File: src/rtl/conv_window_fetch.sv
// rtl/conv_window_fetch.sv - fetches successive KxK windows of a feature map into the PE window buffer
module conv_window_fetch #(
    parameter int DATA_W = 8,
    parameter int IMG_W  = 8,
    parameter int IMG_H  = 8,
    parameter int K      = 3,
    parameter int ADDR_W = 6
) (
    input  logic                     clk,
    input  logic                     rst,
    input  logic                     start,
    output logic                     mem_rd,
    output logic [ADDR_W-1:0]        mem_addr,
    input  logic [DATA_W-1:0]        mem_data,
    output logic                     win_we,
    output logic [$clog2(K*K)-1:0]   win_idx,
    output logic [DATA_W-1:0]        win_data,
    output logic                     busy,
    output logic                     done,
    output logic                     last_win
);
    localparam int IDX_W = $clog2(K*K);
    localparam int KW    = (K > 1) ? $clog2(K) : 1;
    localparam int RW    = (IMG_H > 1) ? $clog2(IMG_H) : 1;
    localparam int CW    = (IMG_W > 1) ? $clog2(IMG_W) : 1;

    localparam logic [KW-1:0] K_LAST   = KW'(K - 1);
    localparam logic [RW-1:0] ROW_LAST = RW'(IMG_H - K);
    localparam logic [CW-1:0] COL_LAST = CW'(IMG_W - K);

    typedef enum logic [1:0] {S_IDLE, S_READ, S_DRAIN, S_DONE} state_t;

    state_t             state_q, state_d;
    logic [RW-1:0]      row_q, row_d;
    logic [CW-1:0]      col_q, col_d;
    logic [KW-1:0]      i_q, i_d;
    logic [KW-1:0]      j_q, j_d;
    logic               win_we_q, win_we_d;
    logic [IDX_W-1:0]   win_idx_q, win_idx_d;

    logic               rd_c;
    logic               done_c;
    logic               last_c;
    logic [ADDR_W-1:0]  addr_c;
    logic [IDX_W-1:0]   idx_c;

    assign addr_c = (ADDR_W'(row_q) + ADDR_W'(i_q)) * ADDR_W'(IMG_W)
                  + ADDR_W'(col_q) + ADDR_W'(j_q);
    assign idx_c  = IDX_W'(i_q) * IDX_W'(K) + IDX_W'(j_q);

    always_comb begin
        state_d = state_q;
        row_d   = row_q;
        col_d   = col_q;
        i_d     = i_q;
        j_d     = j_q;
        rd_c    = 1'b0;
        done_c  = 1'b0;
        last_c  = 1'b0;
        case (state_q)
            S_IDLE: begin
                if (start) begin
                    state_d = S_READ;
                end
            end
            S_READ: begin
                rd_c = 1'b1;
                if (j_q == K_LAST) begin
                    j_d = '0;
                    if (i_q == K_LAST) begin
                        i_d     = '0;
                        state_d = S_DRAIN;
                    end else begin
                        i_d = i_q + 1'b1;
                    end
                end else begin
                    j_d = j_q + 1'b1;
                end
            end
            S_DRAIN: begin
                state_d = S_DONE;
            end
            S_DONE: begin
                done_c  = 1'b1;
                state_d = S_IDLE;
                // Raster order over window origins; the last origin wraps to the top-left.
                if (col_q != COL_LAST) begin
                    col_d = col_q + 1'b1;
                end else if (row_q != ROW_LAST) begin
                    col_d = '0;
                    row_d = row_q + 1'b1;
                end else begin
                    last_c = 1'b1;
                    col_d  = '0;
                    row_d  = '0;
                end
            end
            default: begin
                state_d = S_IDLE;
            end
        endcase
        win_we_d  = rd_c;
        win_idx_d = rd_c ? idx_c : '0;
    end

    always_ff @(posedge clk) begin
        if (rst) begin
            state_q   <= S_IDLE;
            row_q     <= '0;
            col_q     <= '0;
            i_q       <= '0;
            j_q       <= '0;
            win_we_q  <= 1'b0;
            win_idx_q <= '0;
        end else begin
            state_q   <= state_d;
            row_q     <= row_d;
            col_q     <= col_d;
            i_q       <= i_d;
            j_q       <= j_d;
            win_we_q  <= win_we_d;
            win_idx_q <= win_idx_d;
        end
    end

    assign mem_rd   = rd_c;
    assign mem_addr = rd_c ? addr_c : '0;
    assign win_we   = win_we_q;
    assign win_idx  = win_idx_q;
    assign win_data = mem_data;
    assign busy     = (state_q != S_IDLE);
    assign done     = done_c;
    assign last_win = last_c;
endmodule

File: config.mk
export PLATFORM = ihp-sg13g2
export DESIGN_NAME = conv_window_fetch
export DESIGN_NICKNAME = d
export VERILOG_FILES = /design/src/rtl/conv_window_fetch.sv
export SDC_FILE = /design/constraint.sdc
export NUM_CORES = 1
export LEC_CHECK = 0
export ABC_AREA = 1
export BUFFER_PORTS_ARGS = -buffer_cell sg13g2_buf_1
export CORE_MARGIN = 22
export CORE_UTILIZATION = 46
export DETAILED_ROUTE_END_ITERATION = 8
export PLACE_DENSITY = 0.81
export SYNTH_ARGS = -nofsm -noshare
export SYNTH_HDL_FRONTEND = slang
export SYNTH_SLANG_ARGS = --single-unit
File: constraint.sdc
create_clock -name clk -period 0.9 [get_ports clk]
set_clock_uncertainty 0.1 [all_clocks]
set_input_delay 0.045 -clock clk [delete_from_list [all_inputs] [get_ports clk]]
set_output_delay 0.045 -clock clk [all_outputs]
set_load 0.005 [all_outputs]
==> run metrics, run 1 <==
outcome finished, violations left; failing checks negative setup slack; fraction of the yosys area taken by sequential cells 46.0%; top cells by area, synth dfrbpq_1, nor2_1, nand2_1; final count of hold timing violations 0; Setup crit start kind register; detailed-placement wirelength estimate 2950 µm; Initial DRC Count 128; Tapcell Cnt 0; PD cells 559 nW/µm²; Hold Crit Endpoint state_q[1]$_SDFFE_PP0P_; Crit Path Class register to primary output; proportion of layout cells with a drive suffix above 1 36.6%; flop-to-flop setup slack -0.34 ns; clk buf depth 2; area added between synthesis and finish 61.7%; number of top-level design ports 34; number of global-route vias before repair 1132; initial antenna violation count 0; RR Startpoint col_q[0]$_SDFFE_PP0P_; H-tree depth 2; number of instances in the placed design 187; worst relative slew slack 92.7%; count of buffering cells on the critical path with inverters included 2; data arrival time of the critical path 1.12 ns; ranking of synthesized cells by instance count inv_1, nor2_1, dfrbpq_1, nand2_1, a21oi_1; distinct cell type count of the synthesized netlist 23; Post-Route WL 5210 µm; CTS tree built; post-route worst setup slack -0.361 ns; port buffer count 17; gr ovfl total 0; netlist area before placement 1810 µm²; Min Clock Period, post-route 1.26 ns; start point of the worst min-delay path state_q[0]$_SDFFE_PP0P_; Reg2Reg Capture Point col_q[0]$_SDFFE_PP0P_; die span in x 107 µm; cell count of the worst reg-to-reg path 12; Peak VDD IR 3.63 mV; synthesized area per cell 13.6 µm²; Via density 5.21; global router's overall resource usage 6.45%; Final ANT Viol Nets 0; instance count of the mapped netlist 133; portion of synthesized cell area occupied by the leading cell type 46.0%; filler-free cell count of the finished design 232; core occupancy in the finished layout 77.6%; final-layout worst hold slack 0.238 ns; detailed-routing iteration count for the pre-antenna-repair pass 4; family of cells with the greatest summed delay on the critical path simple AND/OR/NAND/NOR gates; total number of nets in the final design 242; Slowest-stage cell, CP dfrbpq_2; Crit. End Element primary output; required time worst endpoint 0.75 ns; portion of the clock cycle consumed by the worst path in the final layout 140%; dominant register cell in the synthesized netlist dfrbpq_1; instance count along the most critical hold path 2; number of warning messages in the yosys log 1; Die Y-Extent 107 µm; core area 3770 µm²; via count 1209; number of endpoints failing setup at the final stage 23; Die ar. 11400 µm²; clock latency on the worst-skew pair 0.20 ns; highest fanout seen on the critical path 3; # diodes 0; effective utilization at floorplan 48.0%; register clock-pin slew on the reported worst setup and hold paths 0.07 ns; Layout fillers 153; maximum number of pins on one net before global-route repair 8; placement row count 16; PnR Total Power 1.64 mW; cell leakage power 76.8 nW; timing-limited maximum frequency 793 MHz; number of synthesized register bits 17; max-cap check violation count 0; crit-path cells nand2_2 > o21ai_1 > nand3_1 > nor2b_2 > buf_1 > nor3_2 > buf_2; Max Slew Vio Count 0; DRC viols 0; library cell with the largest summed area after synthesis dfrbpq_1; TritonCTS Sinks 17; biggest cell delay along the critical path 0.21 ns; average wire per standard cell 22.5 µm; first-pass GRT wire length 7550 µm; clock buffer count from CTS 5; number of max-fanout violations in the final report 0; setup repair after global routing missed its margin true; CTS Root Cell buf_2; final weighted congestion in routability-driven placement 0.502; kind of path behind the tightest hold check register to register; transition time at the pin with the least slew margin 0.182 ns; total negative slack -4.05 ns
==> area by class of cell <==
class                   instances  area (µm²)  area share [%]
clock buffers                   5        45.4            1.55
repair buffers                 85         856            29.2
flip-flops and latches         17         847            28.9
multi-input cells              86         922            31.5
tie cells                      17         123            4.21
clock inverters                 3        16.3           0.558
inverters                      19         118            4.03
==> cell families (layout without fill, tap and decap cells) <==
| logic type | Yosys count | after routing | synth area share [%] |
|---|---|---|---|
| AOI/OAI and AO/OA | 21 | 21 | 10.5 |
| xor gates and xnor gates | 6 | 6 | 4.81 |
| buffers and inverters | 29 | 112 | 11.1 |
| DFF | 17 | 17 | 46.0 |
| other | 1 | 17 | 0.401 |
| and+or+nand+nor | 59 | 59 | 27.2 |
==> flip-flops by register name (all words and copies together) (netlist names) <==
register	cells
win_idx	4
col_q	3
row_q	3
i_q	2
j_q	2
state_q	2
win_we	1
==> tightest hold or removal path, delay by kind of cell, from the launching register on <==
kind	cells	cell delay (ns)
and+or+nand+nor	2	0.12
DFF	1	0.21
==> timing repair <==
action | 4_1_cts | 5_1_grt
hold buffers | 10 | 0
setup buffers | 33 | 9
cloned | 0 | 0
endpoints found under the setup margin | 20 | 26
pin swaps | 19 | 14
gates resized for setup | 42 | 33
hold endpoints to repair | 11 | 0
==> metal layers <==
metal | GRT usage (%) | routed length [µm]
Metal2 | 19.0 | 2950
Metal3 | 7.90 | 1870
Metal4 | 0.576 | 391
Metal5 | 0 | 0
==> report_power, final <==
part           internal [mW]  switching (mW)  total, mW
clock network          0.121           0.194      0.315
registers               1.05          0.0138       1.07
logic                  0.125           0.129      0.254
==> worst max-delay path by stage <==
stage / start / endpoint / slack, ns / cells after the start
5_1_grt: col_q[0]$_SDFFE_PP0P_ / mem_addr[5] / -0.46 / 7
6_report: col_q[0]$_SDFFE_PP0P_ / mem_addr[4] / -0.36 / 7
3_5_place_dp: col_q[0]$_SDFFE_PP0P_ / mem_addr[4] / -0.11 / 7
3_3_place_gp: state_q[0]$_SDFFE_PP0P_ / row_q[2]$_SDFFE_PP0P_ / -0.05 / 7
4_1_cts: i_q[0]$_SDFFE_PP0P_ / mem_addr[5] / -0.30 / 7
2_1_floorplan: state_q[1]$_SDFFE_PP0P_ / row_q[2]$_SDFFE_PP0P_ / -0.02 / 7
==> layout by cell type, fill, tap and decap left out, types with 4 or more instances in the layout <==
cell,netlist,layout
buf_1,8,47
buf_2,0,25
tiehi,1,17
inv_1,18,14
nor2_1,18,11
nor2_2,3,10
nand2_2,2,10
dlygate4sd3_1,0,10
nand2_1,17,9
dfrbpq_1,17,9
inv_2,1,8
o21ai_1,8,8
dfrbpq_2,0,8
nor3_2,0,7
a21oi_1,13,7
a21oi_2,0,6
buf_8,1,6
xnor2_1,4,4
==> stage by stage <==
step	instance area (µm²)	setup slack, ns
CTS	2770	-0.298
floorplan	1940	-0.0173
global placement	2200	-0.0477
detailed placement	2200	-0.114
global route	2930	-0.458
finish	2930	-0.361
Note: power is estimated with default switching activity, not from simulation.
==> run 2: changes to the inputs <==
Settings changed: CORE_AREA set to 22 22 85 88, CORE_MARGIN 22 to unset, CORE_UTILIZATION 46 to unset, DIE_AREA set to 0 0 107 110, PLACE_DENSITY 0.81 to 0.78.
Clock period 0.9 ns to 1.2 ns, I/O delays scaled along.
==> run 2 against run 1 <==
The flow still finishes with violations (negative setup slack). First-iteration DRC count down 38%. Sequential share of layout area up 9.5 points. Clock-buffer cell count unchanged. Power down 32%. Worst setup slack better by 0.35 ns. Clock power down 30%. Critical endpoint is now mem_addr[5]. Worst hold slack worse by 0.22 ns. Core utilization down 23 points. Sequential cell count unchanged. Design area down 25%. Combinational power down 65%. Largest cell class is now registers. Cell count down 22%.
==> run metrics, run 2 (same netlist as run 1, synthesis figures left out) <==
area added between synthesis and finish 21.7%; Final ANT Viol Nets 0 (unchanged); number of global-route vias before repair 847 (-25%); setup repair after global routing missed its margin true; gr ovfl total 0 (unchanged); highest fanout seen on the critical path 3 (unchanged); Min Clock Period, post-route 1.21 ns; post-route worst setup slack -0.0124 ns (+0.349 ns); die span in x 107 µm (+0.24%); Die Y-Extent 110 µm (+3.1%); maximum number of pins on one net before global-route repair 9 (+1); register clock-pin slew on the reported worst setup and hold paths 0.06 ns (about the same); core area 4040 µm² (+7.1%); Max Slew Vio Count 0 (unchanged); cell leakage power 122 nW (+59%); total number of nets in the final design 191 (-21%); CTS Root Cell buf_2; Slowest-stage cell, CP dfrbpq_2; portion of the clock cycle consumed by the worst path in the final layout 101%; Metal4 routed wirelength 131 µm (-66%); Peak VDD IR 3.59 mV (-1.0%); Via density 4.98 (-4.5%); total negative slack -0.0198 ns (+4.03 ns); outcome finished, violations left; Pint 910 µW (-30%); final weighted congestion in routability-driven placement 0.491 (-2.2%); detailed-routing iteration count for the pre-antenna-repair pass 4 (unchanged); number of flip-flops in the largest register 4 (unchanged); worst relative slew slack 92.8% (about the same); crit-path cells nand2_2 > o21ai_1 > buf_2 > nand4_1 > nand2_1 > nand2_1 > nor2b_1 > buf_2; PnR Total Power 1.11 mW (-32%); Tapcell Cnt 0 (unchanged); # diodes 0 (unchanged); Die ar. 11800 µm² (+3.3%); H-tree depth 2 (unchanged); Flop pwr share 72.0% (+6.8 points); TritonCTS Sinks 17 (unchanged); CTS tree built; failing checks negative setup slack; initial antenna violation count 0 (unchanged); average wire per standard cell 20.5 µm (-8.9%); Crit Path Class register to primary output; PD cells 503 nW/µm² (-10%); global router's overall resource usage 4.56% (-1.9 points); final count of hold timing violations 0 (unchanged); switching part of the total power 17.9% (-2.6 points); via count 901 (-25%); most frequent cells in the layout buf_1, inv_1, nor2_1; clock buffer count from CTS 5 (unchanged); proportion of layout cells with a drive suffix above 1 17.7% (-19 points); placement-stage worst setup slack 0.0775 ns (+0.191 ns); required time worst endpoint 1.04 ns (+0.29 ns); commonest non-fill, non-tap cell in the layout buf_1; timing-limited maximum frequency 825 MHz; clock share of power 19.9% (+0.6 points); first-pass GRT wire length 5640 µm (-25%); Metal2 Routed Length 2070 µm (-30%); Post-Route WL 3710 µm (-29%); placement row count 17 (+1); clock latency on the worst-skew pair 0.19 ns (about the same); Crit. End Element primary output; effective utilization at floorplan 44.8% (-3.2 points); Initial DRC Count 79 (-38%); kind of path behind the tightest hold check input pin to primary output; sw power 199 µW (-41%); biggest cell delay along the critical path 0.21 ns (about the same); Metal3 WL 1510 µm (-19%); data arrival time of the critical path 1.05 ns (-0.07 ns); Setup crit start kind register; max-cap check violation count 0 (unchanged); final-layout worst hold slack 0.0201 ns (-0.218 ns); detailed-placement wirelength estimate 2810 µm (-4.7%); transition time at the pin with the least slew margin 0.180 ns (-0.00195 ns); DRC viols 0 (unchanged); number of top-level design ports 34 (unchanged); Combinational Power Share 8.0% (-7.5 points); number of max-fanout violations in the final report 0 (unchanged); number of endpoints failing setup at the final stage 2 (-91%); clk buf depth 2 (unchanged); port buffer count 17 (unchanged)
run 2: changes by cell type in the layout (fill, tap and decap cells not counted), moves of 7 or more:
cell           change
nor2_1             +7
nor2_2             -7
nand2_1            +7
dlygate4sd3_1      -9
nand2_2            -7
buf_2             -14
buf_1             -20
run 2: through the flow:
stage                     util, %  cell area [µm²]  instances
final                        54.6             2200        181
after global routing         54.6             2200        181
after CTS                    53.2             2150        177
after detailed placement     49.1             1980        160
after global placement       49.1             1980        160
after floorplan                 -             1930        149
run 2: area by class of cell:
type / instances / area, µm²
fill: 236 / 1840
tie: 17 / 123
sequential: 17 / 847
clock inverter: 3 / 16.3
multi-input combinational: 86 / 798
timing repair buffer: 34 / 267
inverter: 19 / 107
clock buffer: 5 / 45.4
run 2: what timing repair did:
item | CTS | global route
hold endpoints to repair | 1 | 0
pin swaps | 5 | 4
hold buffers | 1 | 0
endpoints found under the setup margin | 4 | 8
resized for setup | 12 | 8
setup buffers | 8 | 4
run 2: per-layer routing:
layer | global-route usage [%] | part of all wire [%] | up-vias
Metal1 | - | - | 504
Metal2 | 11.8 | 56 | 381
Metal3 | 6.91 | 41 | 16
Metal4 | 0 | 3.5 | 0
Metal5 | 0 | 0 | -
run 2: power groups by stage:
stage,Combinational [mW],Sequential (mW),Clock (mW)
2_1_floorplan,0.0567,0.809,0
3_3_place_gp,0.0778,0.809,0
3_5_place_dp,0.0803,0.810,0
4_1_cts,0.0859,0.798,0.231
5_1_grt,0.102,0.798,0.254
6_report,0.0893,0.799,0.221
run 2: final timing paths:
check                        startpoint               endpoint  slack [ns]  depth (start not counted)
setup / recovery  col_q[0]$_SDFFE_PP0P_            mem_addr[5]       -0.01                          8
hold / removal              mem_data[1]            win_data[1]        0.02                          0
setup reg to reg  col_q[0]$_SDFFE_PP0P_  row_q[2]$_SDFFE_PP0P_        0.07                          9
hold reg to reg   row_q[2]$_SDFFE_PP0P_  row_q[2]$_SDFFE_PP0P_        0.24                          2
run 2: critical path: cells and delay by family, from the launching register on:
| kind | cells | cell delay [ns] |
|---|---|---|
| buffers and inverters | 2 | 0.20 |
| AOI/OAI and AO/OA | 1 | 0.14 |
| DFF | 1 | 0.21 |
| and+or+nand+nor | 5 | 0.30 |
==> run 3: changes to the inputs <==
Settings changed: SKIP_CTS_REPAIR_TIMING set to 1.
==> run 3 against run 2 <==
The run still ends with negative setup slack unresolved. Design area up 0.25%. Core utilization up 0.13 points. Die area unchanged. Clock power about the same. Via count up 0.55%. Non-clock buffer count unchanged. Critical endpoint is now last_win. Global-route usage down 0.081 points. Sequential share of layout area down 0.095 points. Routed wire length up 0.67%. Sequential power about the same.
==> run metrics, run 3 (same netlist as run 1, synthesis figures left out) <==
Finished Cell Area 2210 µm² (+0.25%); initial antenna violation count 0 (unchanged); data arrival time of the critical path 1.07 ns (+0.02 ns); commonest non-fill, non-tap cell in the layout buf_1; outcome finished, violations left; post-route worst setup slack -0.0350 ns (-0.0225 ns); detailed-routing iteration count for the pre-antenna-repair pass 4 (unchanged); start point of the worst min-delay path mem_data[1]; clock latency on the worst-skew pair 0.19 ns (about the same); register clock-pin slew on the reported worst setup and hold paths 0.06 ns (about the same); clock buffer count from CTS 5 (unchanged); cell count of the worst reg-to-reg path 9 (unchanged); gr ovfl total 0 (unchanged); number of endpoints failing setup at the final stage 4 (+2); final weighted congestion in routability-driven placement 0.491 (unchanged); port buffer count 17 (unchanged); timing startpoint of the critical path col_q[0]$_SDFFE_PP0P_; setup repair after global routing missed its margin true; number of global-route vias before repair 830 (-2.0%); Metal4 routed wirelength 137 µm (+4.6%); Die ar. 11800 µm² (unchanged); Metal3 WL 1540 µm (+1.8%); highest fanout seen on the critical path 4 (+1); number of max-fanout violations in the final report 0 (unchanged); kind of path behind the tightest hold check input pin to primary output; failing checks negative setup slack; maximum number of pins on one net before global-route repair 9 (unchanged); cell leakage power 122 nW (-0.61%); Tapcell Cnt 0 (unchanged); most common cell type on the critical path nor2_2; first-pass GRT wire length 5560 µm (-1.5%); Die Y-Extent 110 µm (unchanged); portion of the clock cycle consumed by the worst path in the final layout 103% (+1.9 points); PD cells 501 nW/µm² (-0.41%); Slowest-stage cell, CP dfrbpq_2; Crit Path Class register to primary output; clk buf depth 2 (unchanged); # diodes 0 (unchanged); Final ANT Viol Nets 0 (unchanged); core area 4040 µm² (unchanged); Via density 5.01 (+0.55%); area added between synthesis and finish 22.0%; placement-stage worst setup slack 0.0775 ns (unchanged); Metal2 Routed Length 2060 µm (-0.44%); total negative slack -0.0852 ns (-0.0654 ns); Layout fillers 238 (+0.85%); CTS Root Cell buf_2; number of flip-flops in the largest register 4 (unchanged); timing-limited maximum frequency 810 MHz (-1.8%); Initial DRC Count 122 (+54%); Crit. End Element primary output; cell area after placement 1980 µm² (unchanged); Min Clock Period, post-route 1.23 ns (+0.0225 ns); global router's overall resource usage 4.47% (-0.081 points); required time worst endpoint 1.04 ns (about the same); RR Startpoint col_q[0]$_SDFFE_PP0P_; crit-path cells buf_1 > inv_1 > nor2_2 > nand2_1 > nor2_2 > nand2_2 > nor3_2 > buf_2; H-tree depth 2 (unchanged); most frequent cells in the layout buf_1, inv_1, nor2_1, tiehi, nand2_1; Post-Route WL 3730 µm (+0.67%); effective utilization at floorplan 44.8% (unchanged); transition time at the pin with the least slew margin 0.174 ns (-0.00576 ns); Peak VDD IR 3.59 mV (about the same); biggest cell delay along the critical path 0.20 ns (about the same); final count of hold timing violations 0 (unchanged); worst relative slew slack 93.0% (+0.23 points); proportion of layout cells with a drive suffix above 1 18.2% (+0.55 points); Setup crit start kind register; instance count along the most critical hold path 0 (unchanged); Hold Crit Endpoint win_data[1]; Reg2Reg Capture Point row_q[2]$_SDFFE_PP0P_; flop-to-flop setup slack 0.02 ns (-0.05 ns); average wire per standard cell 20.6 µm (+0.67%); Max Slew Vio Count 0 (unchanged); CTS tree built; placement row count 17 (unchanged); max-cap check violation count 0 (unchanged); number of top-level design ports 34 (unchanged); TritonCTS Sinks 17 (unchanged); DRC viols 0 (unchanged); via count 906 (+0.55%); total number of nets in the final design 191 (unchanged); die span in x 107 µm (unchanged); detailed-placement wirelength estimate 2810 µm (unchanged)
==> run 3: worst max-delay path by stage <==
stage                                  endpoint  slack [ns]
after CTS                           mem_addr[4]       -0.16
after floorplan           row_q[2]$_SDFFE_PP0P_        0.24
final                                  last_win       -0.03
after detailed placement            mem_addr[4]        0.08
after global placement              mem_addr[4]        0.16
after global routing                   last_win       -0.14
==> run 3: cell type report <==
class | count | area, µm² | share of cell area [%]
Inverter | 19 | 107 | 4.84
Clock inverter | 3 | 16.3 | 0.739
Sequential cell | 17 | 847 | 38.3
Multi-Input combinational cell | 86 | 806 | 36.5
Timing Repair Buffer | 34 | 265 | 12.0
Clock buffer | 5 | 45.4 | 2.05
Tie cell | 17 | 123 | 5.58
==> run 3: where the power goes <==
part / switching [mW] / internal (mW) / total (mW)
combinational: 0.0587 / 0.0295 / 0.0882
clock: 0.127 / 0.0902 / 0.218
sequential: 0.00975 / 0.791 / 0.801
==> run 3: per-stage QoR <==
step                std cells  hold WS, ns  total power [mW]  util [%]
detailed placement        160       0.0208             0.890      49.1
finish                    181       0.0201              1.11      54.7
floorplan                 149       0.0127             0.866         -
CTS                       168      -0.0164              1.11      50.6
global placement          160       0.0208             0.887      49.1
global route              181       0.0207              1.16      54.7
==> run 3: per-layer routing <==
layer	GRT usage (%)	part of all wire, %	vias to the layer above
Metal1	-	-	501
Metal2	11.5	55	382
Metal3	6.88	41	23
Metal4	0	3.7	0
Metal5	0	0	-
==> run 3: critical path, delay by kind of cell (launching register included) <==
kind          cells  cell delay, ns
buf+inv           3            0.24
flops             1            0.20
simple gates      5            0.44
